## config.mk

```make
export PLATFORM = ihp-sg13g2
export DESIGN_NAME = dz_countdown
export DESIGN_NICKNAME = d
export VERILOG_FILES = /design/src/rtl/dz_countdown_pkg.sv /design/src/rtl/dz_btn_cond.sv /design/src/rtl/dz_countdown.sv
export SDC_FILE = /design/constraint.sdc
export NUM_CORES = 1
export LEC_CHECK = 0
export BUFFER_PORTS_ARGS = -buffer_cell sg13g2_buf_2
export CAP_MARGIN = 20
export CORE_MARGIN = 24
export CORE_UTILIZATION = 35
export CTS_CLUSTER_DIAMETER = 100
export DETAILED_ROUTE_END_ITERATION = 12
export GPL_TIMING_DRIVEN = 0
export HOLD_SLACK_MARGIN = 0.05
export PLACE_DENSITY = 0.56
export SYNTH_ARGS = -nofsm -noshare
export SYNTH_HDL_FRONTEND = slang
export SYNTH_SLANG_ARGS = --single-unit
```

## constraint.sdc

```tcl
create_clock -name clk -period 2.2 [get_ports clk]
set_clock_uncertainty 0.05 [all_clocks]
set_input_delay 0.44 -clock clk [delete_from_list [all_inputs] [get_ports clk]]
set_output_delay 0.44 -clock clk [all_outputs]
set_load 0.05 [all_outputs]
```

## src/rtl/dz_countdown_pkg.sv

```systemverilog
// dz_countdown_pkg
//   Shared definitions for the dot-matrix countdown path (dz_countdown and
//   the dz_show stage): FSM state encodings and the digit width.
package dz_countdown_pkg;

  localparam int DZ_NUM_W = 3;

  localparam logic [1:0] ST_IDLE  = 2'd0;
  localparam logic [1:0] ST_RUN   = 2'd1;
  localparam logic [1:0] ST_PAUSE = 2'd2;
  localparam logic [1:0] ST_DONE  = 2'd3;

endpackage

```

## src/rtl/dz_btn_cond.sv

```systemverilog
// dz_btn_cond
//   Button conditioner: 2-FF synchronizer, optional debounce filter, and a
//   rising-edge detector producing a single-cycle pulse per press.
//   Ports:
//     clk      in  system clock
//     rst_n    in  async active-low reset
//     i_btn    in  raw button level (asynchronous to clk)
//     o_pulse  out one-cycle pulse on an accepted rising edge
//   DB_LEN = 0 bypasses the filter; DB_LEN > 0 requires DB_LEN consecutive
//   equal synchronized samples before the filtered level changes.
module dz_btn_cond #(
  parameter int DB_LEN = 0
) (
  input  logic clk,
  input  logic rst_n,
  input  logic i_btn,
  output logic o_pulse
);

  logic r_sync1, r_sync2, r_lvl_d;
  logic w_lvl;

  always_ff @(posedge clk or negedge rst_n) begin
    if (!rst_n) begin
      r_sync1 <= 1'b0;
      r_sync2 <= 1'b0;
    end else begin
      r_sync1 <= i_btn;
      r_sync2 <= r_sync1;
    end
  end

  if (DB_LEN > 0) begin : g_db
    localparam int CW = $clog2(DB_LEN + 1);
    logic [CW-1:0] r_db_cnt;
    logic          r_filt;

    // Counter only advances while the input disagrees with the filtered
    // level; any agreeing sample restarts the stability window.
    always_ff @(posedge clk or negedge rst_n) begin
      if (!rst_n) begin
        r_db_cnt <= '0;
        r_filt   <= 1'b0;
      end else if (r_sync2 != r_filt) begin
        if (r_db_cnt == CW'(DB_LEN - 1)) begin
          r_filt   <= r_sync2;
          r_db_cnt <= '0;
        end else begin
          r_db_cnt <= r_db_cnt + 1'b1;
        end
      end else begin
        r_db_cnt <= '0;
      end
    end
    assign w_lvl = r_filt;
  end else begin : g_nodb
    assign w_lvl = r_sync2;
  end

  always_ff @(posedge clk or negedge rst_n) begin
    if (!rst_n) r_lvl_d <= 1'b0;
    else        r_lvl_d <= w_lvl;
  end

  assign o_pulse = w_lvl & ~r_lvl_d;

endmodule

```

## src/rtl/dz_countdown.sv

```systemverilog
// dz_countdown
//   START_VAL..0 seconds countdown driving the digit input of dz_show, with
//   start/restart and pause/resume buttons plus running/done status.
//   Ports:
//     clk       in  system clock, rising edge
//     rst_n     in  async active-low reset
//     start     in  raw start/restart button
//     pause     in  raw pause/resume button
//     num       out current digit
//     running   out high while counting
//     done      out high once the count has reached 0
//     sec_tick  out one-cycle pulse on every decrement
//   Build option: define DEBOUNCE_EN to add a DB_CYCLES debounce filter on
//   both buttons (otherwise DB_CYCLES has no effect).
module dz_countdown
  import dz_countdown_pkg::*;
#(
  parameter int TICK_DIV  = 50_000_000,
  parameter int START_VAL = 5,
  parameter int DB_CYCLES = 20_000
) (
  input  logic                clk,
  input  logic                rst_n,
  input  logic                start,
  input  logic                pause,
  output logic [DZ_NUM_W-1:0] num,
  output logic                running,
  output logic                done,
  output logic                sec_tick
);

`ifdef DEBOUNCE_EN
  localparam int DB_ON = 1;
`else
  localparam int DB_ON = 0;
`endif
  localparam int DB_LEN = DB_CYCLES * DB_ON;

  localparam int                  PW      = $clog2(TICK_DIV);
  localparam logic [PW-1:0]       PRE_TC  = PW'(TICK_DIV - 1);
  localparam logic [DZ_NUM_W-1:0] NUM_RLD = DZ_NUM_W'(START_VAL);

  logic                w_start_p, w_pause_p;
  logic [1:0]          r_state, w_state_nxt;
  logic [DZ_NUM_W-1:0] r_num, w_num_nxt;
  logic [PW-1:0]       r_presc, w_presc_nxt;
  logic                r_tick, w_tick_nxt;
  logic                r_running, r_done;

  dz_btn_cond #(.DB_LEN(DB_LEN)) u_start_cond (
    .clk(clk), .rst_n(rst_n), .i_btn(start), .o_pulse(w_start_p)
  );

  dz_btn_cond #(.DB_LEN(DB_LEN)) u_pause_cond (
    .clk(clk), .rst_n(rst_n), .i_btn(pause), .o_pulse(w_pause_p)
  );

  // start wins over pause from every state; pause wins over a terminal tick.
  always_comb begin
    w_state_nxt = r_state;
    w_num_nxt   = r_num;
    w_presc_nxt = r_presc;
    w_tick_nxt  = 1'b0;
    if (w_start_p) begin
      w_state_nxt = ST_RUN;
      w_num_nxt   = NUM_RLD;
      w_presc_nxt = '0;
    end else begin
      case (r_state)
        ST_RUN: begin
          if (w_pause_p) begin
            w_state_nxt = ST_PAUSE;
          end else if (r_presc == PRE_TC) begin
            w_presc_nxt = '0;
            w_tick_nxt  = 1'b1;
            if (r_num != '0) w_num_nxt = r_num - 1'b1;
            if (r_num <= DZ_NUM_W'(1)) w_state_nxt = ST_DONE;
          end else begin
            w_presc_nxt = r_presc + 1'b1;
          end
        end
        ST_PAUSE: if (w_pause_p) w_state_nxt = ST_RUN;
        ST_IDLE, ST_DONE: ;
        default: w_state_nxt = ST_IDLE;
      endcase
    end
  end

  always_ff @(posedge clk or negedge rst_n) begin
    if (!rst_n) begin
      r_state   <= ST_IDLE;
      r_num     <= NUM_RLD;
      r_presc   <= '0;
      r_tick    <= 1'b0;
      r_running <= 1'b0;
      r_done    <= 1'b0;
    end else begin
      r_state   <= w_state_nxt;
      r_num     <= w_num_nxt;
      r_presc   <= w_presc_nxt;
      r_tick    <= w_tick_nxt;
      r_running <= (w_state_nxt == ST_RUN);
      r_done    <= (w_state_nxt == ST_DONE);
    end
  end

  assign num      = r_num;
  assign running  = r_running;
  assign done     = r_done;
  assign sec_tick = r_tick;

endmodule

```

==> results of run 1 <==
-- per-layer routing --
| layer | up-vias | wire length, um | part of all wire (%) | global-route usage [%] |
|---|---|---|---|---|
| Metal4 | 0 | 50 | 0.80 | 0 |
| Metal3 | 14 | 3000 | 48 | 7.05 |
| Metal5 | - | 0 | 0 | 0 |
| Metal1 | 830 | - | - | - |
| Metal2 | 757 | 3220 | 51 | 10.0 |
-- synth_stat cells --
master    count  area share, %
nor3_1        4           0.98
a21o_1        1           0.34
and2_2        2           0.59
inv_1         7            1.0
buf_2         1           0.24
and4_2        1           0.44
dfrbpq_1     40             53
nand4_1      12            3.5
nor2b_2       1           0.34
and4_1        5            2.0
nand2_1      16            3.1
and3_1        3            1.0
nor2_1       23            4.5
xnor2_1       6            2.3
a22oi_1       1           0.29
buf_1         2           0.39
nor2b_1       3           0.73
nor2_2        6            1.8
nand2_2       1           0.29
o21ai_1       6            1.5
a221oi_1      1           0.39
nand2b_1      4           0.98
nand3_1      17            4.1
nor4_2        4            2.3
xor2_1       14            5.5
or4_1         1           0.39
nand3b_1      2           0.68
a21oi_1       9            2.2
and2_1        7            1.7
nor4_1        6            1.8
buf_8         2            1.3
or2_1         3           0.73
-- area by class of cell --
cell class	count	area, um2
fillers	624	6080
flip-flops and latches	40	1960
multi-input cells	159	1650
repair buffers	20	161
clock buffers	9	131
plain buffers	5	70.8
inverters	7	38.1
-- worst max-delay path by stage --
stage	startpoint	endpoint	slack, ns
6_report	r_presc[0]$_DFFE_PN0P_	r_presc[10]$_DFFE_PN0P_	0.53
5_1_grt	r_presc[4]$_DFFE_PN0P_	r_presc[21]$_DFFE_PN0P_	0.33
4_1_cts	r_presc[4]$_DFFE_PN0P_	r_presc[10]$_DFFE_PN0P_	0.52
3_5_place_dp	r_presc[4]$_DFFE_PN0P_	r_presc[22]$_DFFE_PN0P_	0.54
3_3_place_gp	r_presc[0]$_DFFE_PN0P_	r_presc[22]$_DFFE_PN0P_	0.73
2_1_floorplan	r_presc[12]$_DFFE_PN0P_	r_presc[20]$_DFFE_PN0P_	1.01
-- worst max-delay path, stage by stage, from the launching register on --
cell and delay, ns:
dfrbpq_1 0.23, nand4_1 0.21, nor4_2 0.41, buf_8 0.17, buf_1 0.18, nand3_1 0.12
xor2_1 0.12, nor2_1 0.06
-- cells by family (layout without fill, tap and decap cells) --
logic type / after synthesis / after routing
AO/OA/AOI/OAI: 18 / 18
XOR/XNOR: 20 / 20
buffers and inverters: 12 / 41
flip-flops: 40 / 40
AND/OR/NAND/NOR: 121 / 121
-- per-stage QoR --
step	power, W	setup slack [ns]
6_report	0.00145	0.526
5_1_grt	0.00150	0.333
4_1_cts	0.00146	0.521
3_5_place_dp	0.00114	0.539
3_3_place_gp	0.00114	0.728
2_1_floorplan	0.00111	1.01
-- power groups by stage --
stage | Combinational (W) | Clock [W] | Sequential (W)
after global placement | 0.0000798 | 0 | 0.00106
after global routing | 0.0000963 | 0.000357 | 0.00105
final | 0.0000854 | 0.000318 | 0.00104
after floorplan | 0.0000475 | 0 | 0.00106
after CTS | 0.0000865 | 0.000331 | 0.00104
after detailed placement | 0.0000852 | 0 | 0.00106
==> qor.csv, run 1 <==
stage;metric;value;unit
status;status;finished, final reports clean;
sta;layout_min_cycle_time;1.67;ns
global_routing;grt_pass1_wl;10400;um
worst_setup_path;end_kind;flip-flop;
clocking;cts-buffers-inserted;9;
floorplanning;taps;0;
final_layout;diodes;0;
yosys;synthMuxAreaShare;0;%
floorplanning;initial_core_util;36.9;%
yosys;synth_compound_area_share;4.68;%
pwr;swShare;16.8;%
route;viasPerCell;6.67;
sta;slew_viol_final;0;
worst_setup_path;reg2reg_depth;7;
yosys;ys_ff_latch;40;
sta;fin_tns_setup;0;ns
clocking;hold_buffers;0;
route;drcViolationCount;0;
sta;timing.hold.ws;0.144;ns
worst_setup_path;critPathMaxFanout;8;
placed_design;io_buffers;9;
route;wire_per_inst;26.1;um
floorplanning;dieWidth;151;um
pwr;p_seq_share;72.1;%
worst_setup_path;required;2.25;ns
min_path;min_to;u_pause_cond.r_sync2$_DFF_PN0_;
pwr;power_frac_clock;22.0;%
min_path;hold_class;flip-flop to flip-flop;
final_layout;largest_reg_flops;26;
placed_design;gp_congestion;0.445;
placed_design;postPlaceCellArea;0.00388;mm2
clocking;clock_latency;0.23;ns
route;firstDrtPassIters;4;
yosys;synth.avg_cell_area;17.6;um2
flow_run;cap_violations;0;
final_layout;final_common_cell;dfrbpq_1;
worst_setup_path;crit_path_start_kind;flip-flop;
clocking;clkSinkCount;40;
final_layout;finalNetCount;246;
yosys;synth_simple_gate_area_share;31.9;%
pwr;p_switching;0.000243;W
pwr;p_int;0.00120;W
global_routing;grt_max_degree;9;
sta;max_freq;597;MHz
yosys;syn_area;0.00372;mm2
worst_setup_path;rrSetupSlack;0.53;ns
clocking;cts_tree;built;
sta;min_period_over_period;76.1;%
clocking;cts_resized;0;
route;vias;1601;
floorplanning;die_area;0.0228;mm2
route;drt-total-wl;6270;um
worst_setup_path;r2r-end;r_presc[10]$_DFFE_PN0P_;
sta;rsz0062_at_grt;no;
route;drtAntennaViolNets;0;
final_layout;utilization;39.8;%
clocking;cts_max_path_buffers;2;
placed_design;dp_cells;231;
floorplanning;fp.dieH;151;um
floorplanning;num_rows;26;
final_layout;stdcell_area;0.00401;mm2
floorplanning;io_pins;10;
clocking;root_buffer;buf_4;
worst_setup_path;critPathArrivalTime;1.73;ns
route;first_iter_violations;104;
global_routing;track_usage;4.19;%
pwr;ir_worst_vdd;0.00170;V
floorplanning;coreArea;0.0101;mm2
clocking;cts_setup_buffers;0;
min_path;hold_start;u_pause_cond.r_sync1$_DFF_PN0_;
worst_setup_path;critical_path_class;flip-flop to flip-flop;
yosys;synthCells;211;
pwr;pwr-share-comb;5.9;%
final_layout;layout_common_cells;dfrbpq_1 (40), nor2_1 (23), nand3_1 (17), nand2_1 (16), xor2_1 (14);
sta;maxSlewHeadroom;83.0;%
placed_design;post-dp-hpwl;4620;um
yosys;synth_comb_area_leader;simple AND/OR/NAND/NOR gates;
clocking;htree_levels;3;
sta;drv_fanout;0;
global_routing;grt-ovfl-total;0;
worst_setup_path;timing.rr.start;r_presc[0]$_DFFE_PN0P_;
yosys;synth_xor_area_share;7.80;%
global_routing;first_global_vias;1628;
sta;setup_viol;0;
yosys;seq_area_frac_synth;52.7;%
yosys;ys_warn_count;1;
final_layout;drive_gt1_share;15.0;%
sta;tightest_slew;0.427;ns
yosys;yosys.cell_types.count;32;
final_layout;largest-register;r_presc;
yosys;synth_nets;215;
pwr;p_leak;397;nW
pwr;cellPowerDensity;361;mW/mm2
clocking;clkTransAtPathRegs;0.04;ns
final_layout;syn2layout_area_growth;7.85;%
sta;hold_viol_final;0;
min_path;min_path_cells;0;
final_layout;fin_cells;240;
global_routing;grt_antenna_before_repair;0;
Power figures use the tool's default switching activity.
==> run 2: changes to the inputs <==
--- a/config.mk
+++ b/config.mk
@@ -5,6 +5,7 @@
 export SDC_FILE = /design/constraint.sdc
 export NUM_CORES = 1
 export LEC_CHECK = 0
+export ABC_AREA = 1
 export BUFFER_PORTS_ARGS = -buffer_cell sg13g2_buf_2
 export CAP_MARGIN = 20
 export CORE_MARGIN = 24
@@ -13,7 +14,7 @@
 export DETAILED_ROUTE_END_ITERATION = 12
 export GPL_TIMING_DRIVEN = 0
 export HOLD_SLACK_MARGIN = 0.05
-export PLACE_DENSITY = 0.56
+export PLACE_DENSITY = 0.59
 export SYNTH_ARGS = -nofsm -noshare
 export SYNTH_HDL_FRONTEND = slang
 export SYNTH_SLANG_ARGS = --single-unit
==> constraint.sdc (replaced) <==
create_clock -name clk -period 1.5 [get_ports clk]
set_clock_uncertainty 0.05 [all_clocks]
set_input_delay 0.3 -clock clk [delete_from_list [all_inputs] [get_ports clk]]
set_output_delay 0.3 -clock clk [all_outputs]
set_load 0.05 [all_outputs]
==> run 2 against run 1 <==
Cell count up 16%; via count is 3.4% higher; global-route usage decreased by 0.18 points; critical endpoint is now num[1]$_DFFE_PN0P_; largest power group unchanged.
==> qor.csv, run 2 <==
stage;metric;value;unit;change
status;status;finished, final reports clean;;
route;firstDrtPassIters;4;;unchanged
worst_setup_path;reg2reg_depth;10;;+3
yosys;ys_ff_latch;40;;unchanged
final_layout;syn2layout_area_growth;9.87;%;
floorplanning;taps;0;;unchanged
min_path;hold_class;input pin to flip-flop;;
clocking;root_buffer;buf_4;;
floorplanning;coreArea;0.00991;mm2;-1.9%
global_routing;grt_antenna_before_repair;0;;unchanged
sta;drv_fanout;0;;unchanged
route;wire_per_inst;21.4;um;-18%
pwr;ir_worst_vdd;0.00366;V;+120%
floorplanning;initial_core_util;36.2;%;-0.67 points
sta;slew_viol_final;0;;unchanged
yosys;synth.avg_cell_area;14.7;um2;-17%
route;first_iter_violations;78;;-25%
yosys;synth_top_area_share;54.7;%;+2.0 points
placed_design;gp_congestion;0.472;;+6.1%
worst_setup_path;required;1.56;ns;-0.69 ns
min_path;hold_start;pause;;
yosys;synth_simple_gate_area_share;33.9;%;+2.0 points
floorplanning;fp.dieH;149;um;-1.3%
clocking;cts-buffers-inserted;9;;unchanged
final_layout;diodes;0;;unchanged
worst_setup_path;timing.rr.start;r_presc[12]$_DFFE_PN0P_;;
worst_setup_path;end_kind;flip-flop;;
clocking;clkTransAtPathRegs;0.04;ns;about the same
yosys;synth_comb_area_leader;simple AND/OR/NAND/NOR gates;;
pwr;p_leak;382;nW;-3.8%
placed_design;post-dp-hpwl;4420;um;-4.4%
placed_design;io_buffers;9;;unchanged
pwr;power;0.00222;W;+53%
global_routing;grt-ovfl-total;0;;unchanged
global_routing;grt_max_degree;9;;unchanged
route;vias;1656;;+3.4%
route;viasPerCell;5.94;;-11%
min_path;min_to;u_pause_cond.r_sync1$_DFF_PN0_;;
final_layout;final_common_cell;nand2_1;;
yosys;synth_compound_area_share;6.07;%;+1.4 points
final_layout;layout_common_cells;nand2_1 (54), dfrbpq_1 (40), nor2_1 (37), inv_1 (30), a21oi_1 (17);;
min_path;min_path_cells;1;;+1
yosys;synthMuxAreaShare;0;%;unchanged
route;drcViolationCount;0;;unchanged
global_routing;grt_pass1_wl;9890;um;-4.8%
clocking;cts_max_path_buffers;2;;unchanged
yosys;yosys.area.top_type;dfrbpq_1;;
yosys;yosys.cell_types.count;21;;-34%
final_layout;largest-register;r_presc;;
final_layout;finalNetCount;285;;+16%
yosys;syn_area;0.00359;mm2;-3.7%
yosys;synthCells;244;;+16%
worst_setup_path;crit_path_start_kind;flip-flop;;
final_layout;drive_gt1_share;11.5;%;-3.5 points
yosys;synth_xor_area_share;0.405;%;-7.4 points
yosys;yosysMostFrequentCell;nand2_1;;
clocking;cts_tree;built;;
floorplanning;die_area;0.0223;mm2;-2.5%
yosys;seq_area_frac_synth;54.7;%;+2.0 points
flow_run;cap_violations;0;;unchanged
sta;maxSlewHeadroom;88.5;%;+5.6 points
worst_setup_path;critical_path_class;flip-flop to flip-flop;;
sta;max_freq;717;MHz;+20%
clocking;clkSinkCount;40;;unchanged
floorplanning;io_pins;10;;unchanged
yosys;netlist_top_cells_count;nand2_1 (54), dfrbpq_1 (40), nor2_1 (38);;
yosys;synth_nets;248;;+15%
sta;fin_tns_setup;0;ns;unchanged
sta;tightest_slew;0.288;ns;-0.139 ns
sta;layout_min_cycle_time;1.39;ns;-0.279 ns
global_routing;track_usage;4.02;%;-0.18 points
worst_setup_path;r2r-end;num[1]$_DFFE_PN0P_;;
floorplanning;dieWidth;149;um;-1.3%
floorplanning;num_rows;26;;unchanged
worst_setup_path;critPathMaxFanout;6;;-2
route;drtAntennaViolNets;0;;unchanged
sta;hold_viol_final;0;;unchanged
worst_setup_path;critPathArrivalTime;1.46;ns;-0.27 ns
global_routing;first_global_vias;1709;;+5.0%
yosys;ys_warn_count;1;;unchanged
yosys;synth_ff_type;dfrbpq_1;;
pwr;cellPowerDensity;564;mW/mm2;+56%
final_layout;largest_reg_flops;26;;unchanged
route;drt-total-wl;5970;um;-4.8%
sta;min_period_over_period;93.0;%;+17 points
yosys;synth_top_cells_by_area;dfrbpq_1 (55%), nand2_1 (11%), nor2_1 (7.7%);;
clocking;clock_latency;0.23;ns;about the same
clocking;htree_levels;3;;unchanged
sta;setup_viol;0;;unchanged
worst_setup_path;rrSetupSlack;0.11;ns;-0.42 ns
==> run 2: cell types whose count changed in the layout (fill, tap and decap cells not counted), moves of 5 or more <==
cell / before / now
a21oi_1: 9 / 17
and2_1: 7 / 1
and4_1: 5 / 0
inv_1: 7 / 30
nand2_1: 16 / 54
nand3_1: 17 / 9
nor2_1: 23 / 37
nor2b_1: 3 / 8
nor3_1: 4 / 13
xnor2_1: 6 / 1
xor2_1: 14 / 0
==> run 2: area by class of cell <==
cell class / count / area [um2]
buffer: 1 / 7.26
clock buffer: 9 / 131
fill: 641 / 5970
inverter: 31 / 171
multi-input combinational: 172 / 1460
sequential: 40 / 1960
timing repair buffer: 26 / 216
==> run 2: what timing repair did <==
action | CTS | global route
cloned | 0 | 0
gates resized for setup | 0 | 4
pin swaps | 1 | 1
hold buffers | 0 | 0
setup endpoints to repair | 7 | 9
setup buffers | 5 | 3
==> run 2: worst max-delay path, stage by stage (launching register included) <==
cell,delay (ns)
dfrbpq_1,0.22
nand2_1,0.07
or2_1,0.18
nor2_1,0.08
nand3_1,0.10
nor2_1,0.17
nor2_2,0.13
nor2b_1,0.13
nand2_1,0.07
nand2_1,0.04
nand2_1,0.04
==> run 2: how the worst max path moves through the flow <==
stage / startpoint / endpoint / slack, ns
2_1_floorplan: r_presc[3]$_DFFE_PN0P_ / r_presc[14]$_DFFE_PN0P_ / 0.28
3_3_place_gp: r_presc[5]$_DFFE_PN0P_ / r_presc[22]$_DFFE_PN0P_ / -0.008
3_5_place_dp: r_presc[3]$_DFFE_PN0P_ / r_presc[14]$_DFFE_PN0P_ / -0.04
4_1_cts: u_start_cond.r_sync2$_DFF_PN0_ / r_presc[18]$_DFFE_PN0P_ / 0.004
5_1_grt: r_presc[12]$_DFFE_PN0P_ / num[1]$_DFFE_PN0P_ / -0.0004
6_report: r_presc[12]$_DFFE_PN0P_ / num[1]$_DFFE_PN0P_ / 0.11
==> run 2: kinds of logic (layout without fill, tap and decap cells) <==
group / after synthesis / after routing
simple gates: 147 / 147
flops: 40 / 40
xor+xnor: 1 / 1
compound gates: 24 / 24
buf+inv: 32 / 67
==> run 2: power breakdown <==
part	switching, W	total, W	internal [W]
clock	0.000237	0.000457	0.000220
combinational	0.000146	0.000216	0.0000704
sequential	0.0000249	0.00155	0.00153
==> run 2: per-layer routing <==
layer | routed length (um) | track usage [%]
Metal5 | 0 | 0
Metal2 | 2990 | 9.51
Metal3 | 2820 | 6.83
Metal4 | 158 | 0
==> run 2: through the flow <==
step / util (%) / hold WS (ns) / cell area (um2) / std cells / worst slack [ns]
after CTS: 39.4 / 0.0986 / 3910 / 276 / 0.00413
after floorplan: - / 0.134 / 3590 / 244 / 0.280
after global placement: 37.0 / 0.134 / 3670 / 253 / -0.00814
after global routing: 39.8 / 0.0826 / 3940 / 279 / -0.000408
after detailed placement: 37.7 / 0.134 / 3730 / 262 / -0.0432
final: 39.8 / 0.110 / 3940 / 279 / 0.105
==> run 3: changes to the inputs <==
--- a/config.mk
+++ b/config.mk
@@ -12,7 +12,6 @@
 export CORE_UTILIZATION = 35
 export CTS_CLUSTER_DIAMETER = 100
 export DETAILED_ROUTE_END_ITERATION = 12
-export GPL_TIMING_DRIVEN = 0
 export HOLD_SLACK_MARGIN = 0.05
 export PLACE_DENSITY = 0.59
 export SYNTH_ARGS = -nofsm -noshare
==> run 3 against run 2 <==
Sequential share of layout area grew 0.56 points; combinational power is 5% lower; non-clock buffer count is 4 lower; largest cell class unchanged; sequential cell count unchanged; clock power up 1%; worst setup slack gained 0.058 ns; cell count shrank 1.4%; count of clock-buffer cells in the layout stayed put; core utilization shrank 0.44 points; sequential power hardly changed; global-route usage fell by 0.068 points.
==> qor.csv, run 3 (same netlist as run 2, synthesis figures left out) <==
stage;metric;value;unit;change
status;status;finished, final reports clean;;
final_layout;final_common_cell;nand2_1;;
worst_setup_path;critical_path_class;flip-flop to flip-flop;;
clocking;cts_max_path_buffers;2;;unchanged
flow_run;cap_violations;0;;unchanged
route;drtAntennaViolNets;0;;unchanged
floorplanning;taps;0;;unchanged
final_layout;regArea;0.00196;mm2;unchanged
final_layout;drive_gt1_share;10.2;%;-1.3 points
worst_setup_path;critPathArrivalTime;1.40;ns;-0.06 ns
floorplanning;io_pins;10;;unchanged
clocking;clkSinkCount;40;;unchanged
global_routing;grt_antenna_before_repair;0;;unchanged
route;vias;1622;;-2.1%
placed_design;gp_congestion;0.472;;about the same
route;viasPerCell;5.90;;-0.63%
placed_design;postPlaceCellArea;0.00376;mm2;+0.78%
placed_design;io_buffers;9;;unchanged
sta;tightest_slew;0.368;ns;+0.0800 ns
worst_setup_path;end_kind;flip-flop;;
placed_design;dp_slack;0.159;ns;+0.202 ns
sta;maxSlewHeadroom;85.3;%;-3.2 points
floorplanning;initial_core_util;36.2;%;unchanged
sta;rsz0062_at_grt;no;;
placed_design;post-dp-hpwl;4380;um;-0.93%
final_layout;fin_cells;275;;-1.4%
final_layout;diodes;0;;unchanged
route;firstDrtPassIters;4;;unchanged
clocking;cts_setup_buffers;0;;-5
global_routing;track_usage;3.95;%;-0.068 points
sta;hold_viol_final;0;;unchanged
final_layout;syn2layout_area_growth;8.65;%;
placed_design;dp_cells;266;;+1.5%
sta;fin_tns_setup;0;ns;unchanged
final_layout;finalNetCount;281;;-1.4%
min_path;hold_class;input pin to flip-flop;;
floorplanning;die_area;0.0223;mm2;unchanged
global_routing;grt_max_degree;9;;unchanged
pwr;ir_worst_vdd;0.00659;V;+80%
clocking;clkTransAtPathRegs;0.04;ns;about the same
final_layout;largest-register;r_presc;;
pwr;power;0.00222;W;-0.25%
pwr;p_leak;385;nW;+0.90%
route;drcViolationCount;0;;unchanged
worst_setup_path;required;1.57;ns;about the same
final_layout;largest_reg_flops;26;;unchanged
final_layout;stdcell_area;0.00390;mm2;-1.1%
clocking;htree_levels;3;;unchanged
final_layout;layout_common_cells;nand2_1 (54), dfrbpq_1 (40), nor2_1 (37), inv_1 (30), a21oi_1 (17);;
sta;drv_fanout;0;;unchanged
clocking;clock_latency;0.23;ns;about the same
sta;slew_viol_final;0;;unchanged
sta;setup_viol;0;;unchanged
sta;setup_slack;0.164;ns;+0.0585 ns
worst_setup_path;crit_path_start_kind;flip-flop;;
sta;max_freq;748;MHz;+4.4%
sta;min_period_over_period;89.1;%;-3.9 points
final_layout;fillCellCount;640;;-0.16%
sta;layout_min_cycle_time;1.34;ns;-0.0585 ns
pwr;cellPowerDensity;569;mW/mm2;+0.87%
clocking;cts_tree;built;;
floorplanning;num_rows;26;;unchanged
global_routing;first_global_vias;1648;;-3.6%
route;wire_per_inst;21.2;um;-0.94%
clocking;cts-buffers-inserted;9;;unchanged
worst_setup_path;critPathMaxFanout;5;;-1
route;first_iter_violations;55;;-29%
clocking;root_buffer;buf_4;;
global_routing;grt_pass1_wl;9720;um;-1.7%
final_layout;multi_input_area;0.00145;mm2;-0.25%
floorplanning;fp.dieH;149;um;unchanged
route;drt-total-wl;5830;um;-2.4%
floorplanning;coreArea;0.00991;mm2;unchanged
floorplanning;dieWidth;149;um;unchanged
global_routing;grt-ovfl-total;0;;unchanged
[run 3: cell types whose count changed in the layout (fill, tap and decap cells not counted), sizes merged]
| cell | delta |
|---|---|
| buf | -4 |
[run 3: what timing repair did]
| action | in CTS | in global routing |
|---|---|---|
| resized for setup | 0 | 1 |
| endpoints found under the setup margin | 0 | 2 |
| hold buffers | 0 | 0 |
[run 3: final cells by class]
cell class	count	area share [%]
multi-input cells	172	37.3
flip-flops and latches	40	50.3
inverters	31	4.38
repair buffers	23	4.70
clock buffers	9	3.35
[run 3: final timing paths]
kind                                           startpoint  cells past startpoint                             end  slack (ns)
max                                r_presc[3]$_DFFE_PN0P_                      7         r_presc[18]$_DFFE_PN0P_        0.16
min                                                 start                      1  u_start_cond.r_sync1$_DFF_PN0_        0.11
max reg2reg                        r_presc[3]$_DFFE_PN0P_                      7         r_presc[18]$_DFFE_PN0P_        0.16
min reg2reg                u_pause_cond.r_sync1$_DFF_PN0_                      0  u_pause_cond.r_sync2$_DFF_PN0_        0.14
max in group asynchronous                           rst_n                      2         r_presc[23]$_DFFE_PN0P_        0.85
min in group asynchronous                           rst_n                      1          r_presc[8]$_DFFE_PN0P_        0.24
[run 3: power breakdown]
part	switching [W]	total, W	internal [W]
sequential	0.0000256	0.00155	0.00153
combinational	0.000141	0.000205	0.0000637
clock	0.000242	0.000462	0.000220
total	0.000408	0.00222	0.00181
[run 3: through the flow]
stage | util [%] | hold slack [ns]
after floorplan | - | 0.134
after global placement | 38.0 | 0.137
after detailed placement | 38.0 | 0.136
after CTS | 39.3 | 0.101
after global routing | 39.3 | 0.0796
final | 39.3 | 0.113
[run 3: layer usage]
layer   GRT usage [%]  vias up  wire, um
Metal1              -      883         -
Metal2           9.34      722      2980
Metal3           6.72       17      2770
Metal4              0        0        81
Metal5              0        -         0
[run 3: worst max-delay path, cell delays in order (launching register included)]
cell and delay (ns):
dfrbpq_1 0.20, nand2_1 0.07, nor2_2 0.07, nand4_1 0.12
buf_1 0.15, nor4_1 0.27, nand4_1 0.18, nor2b_1 0.11
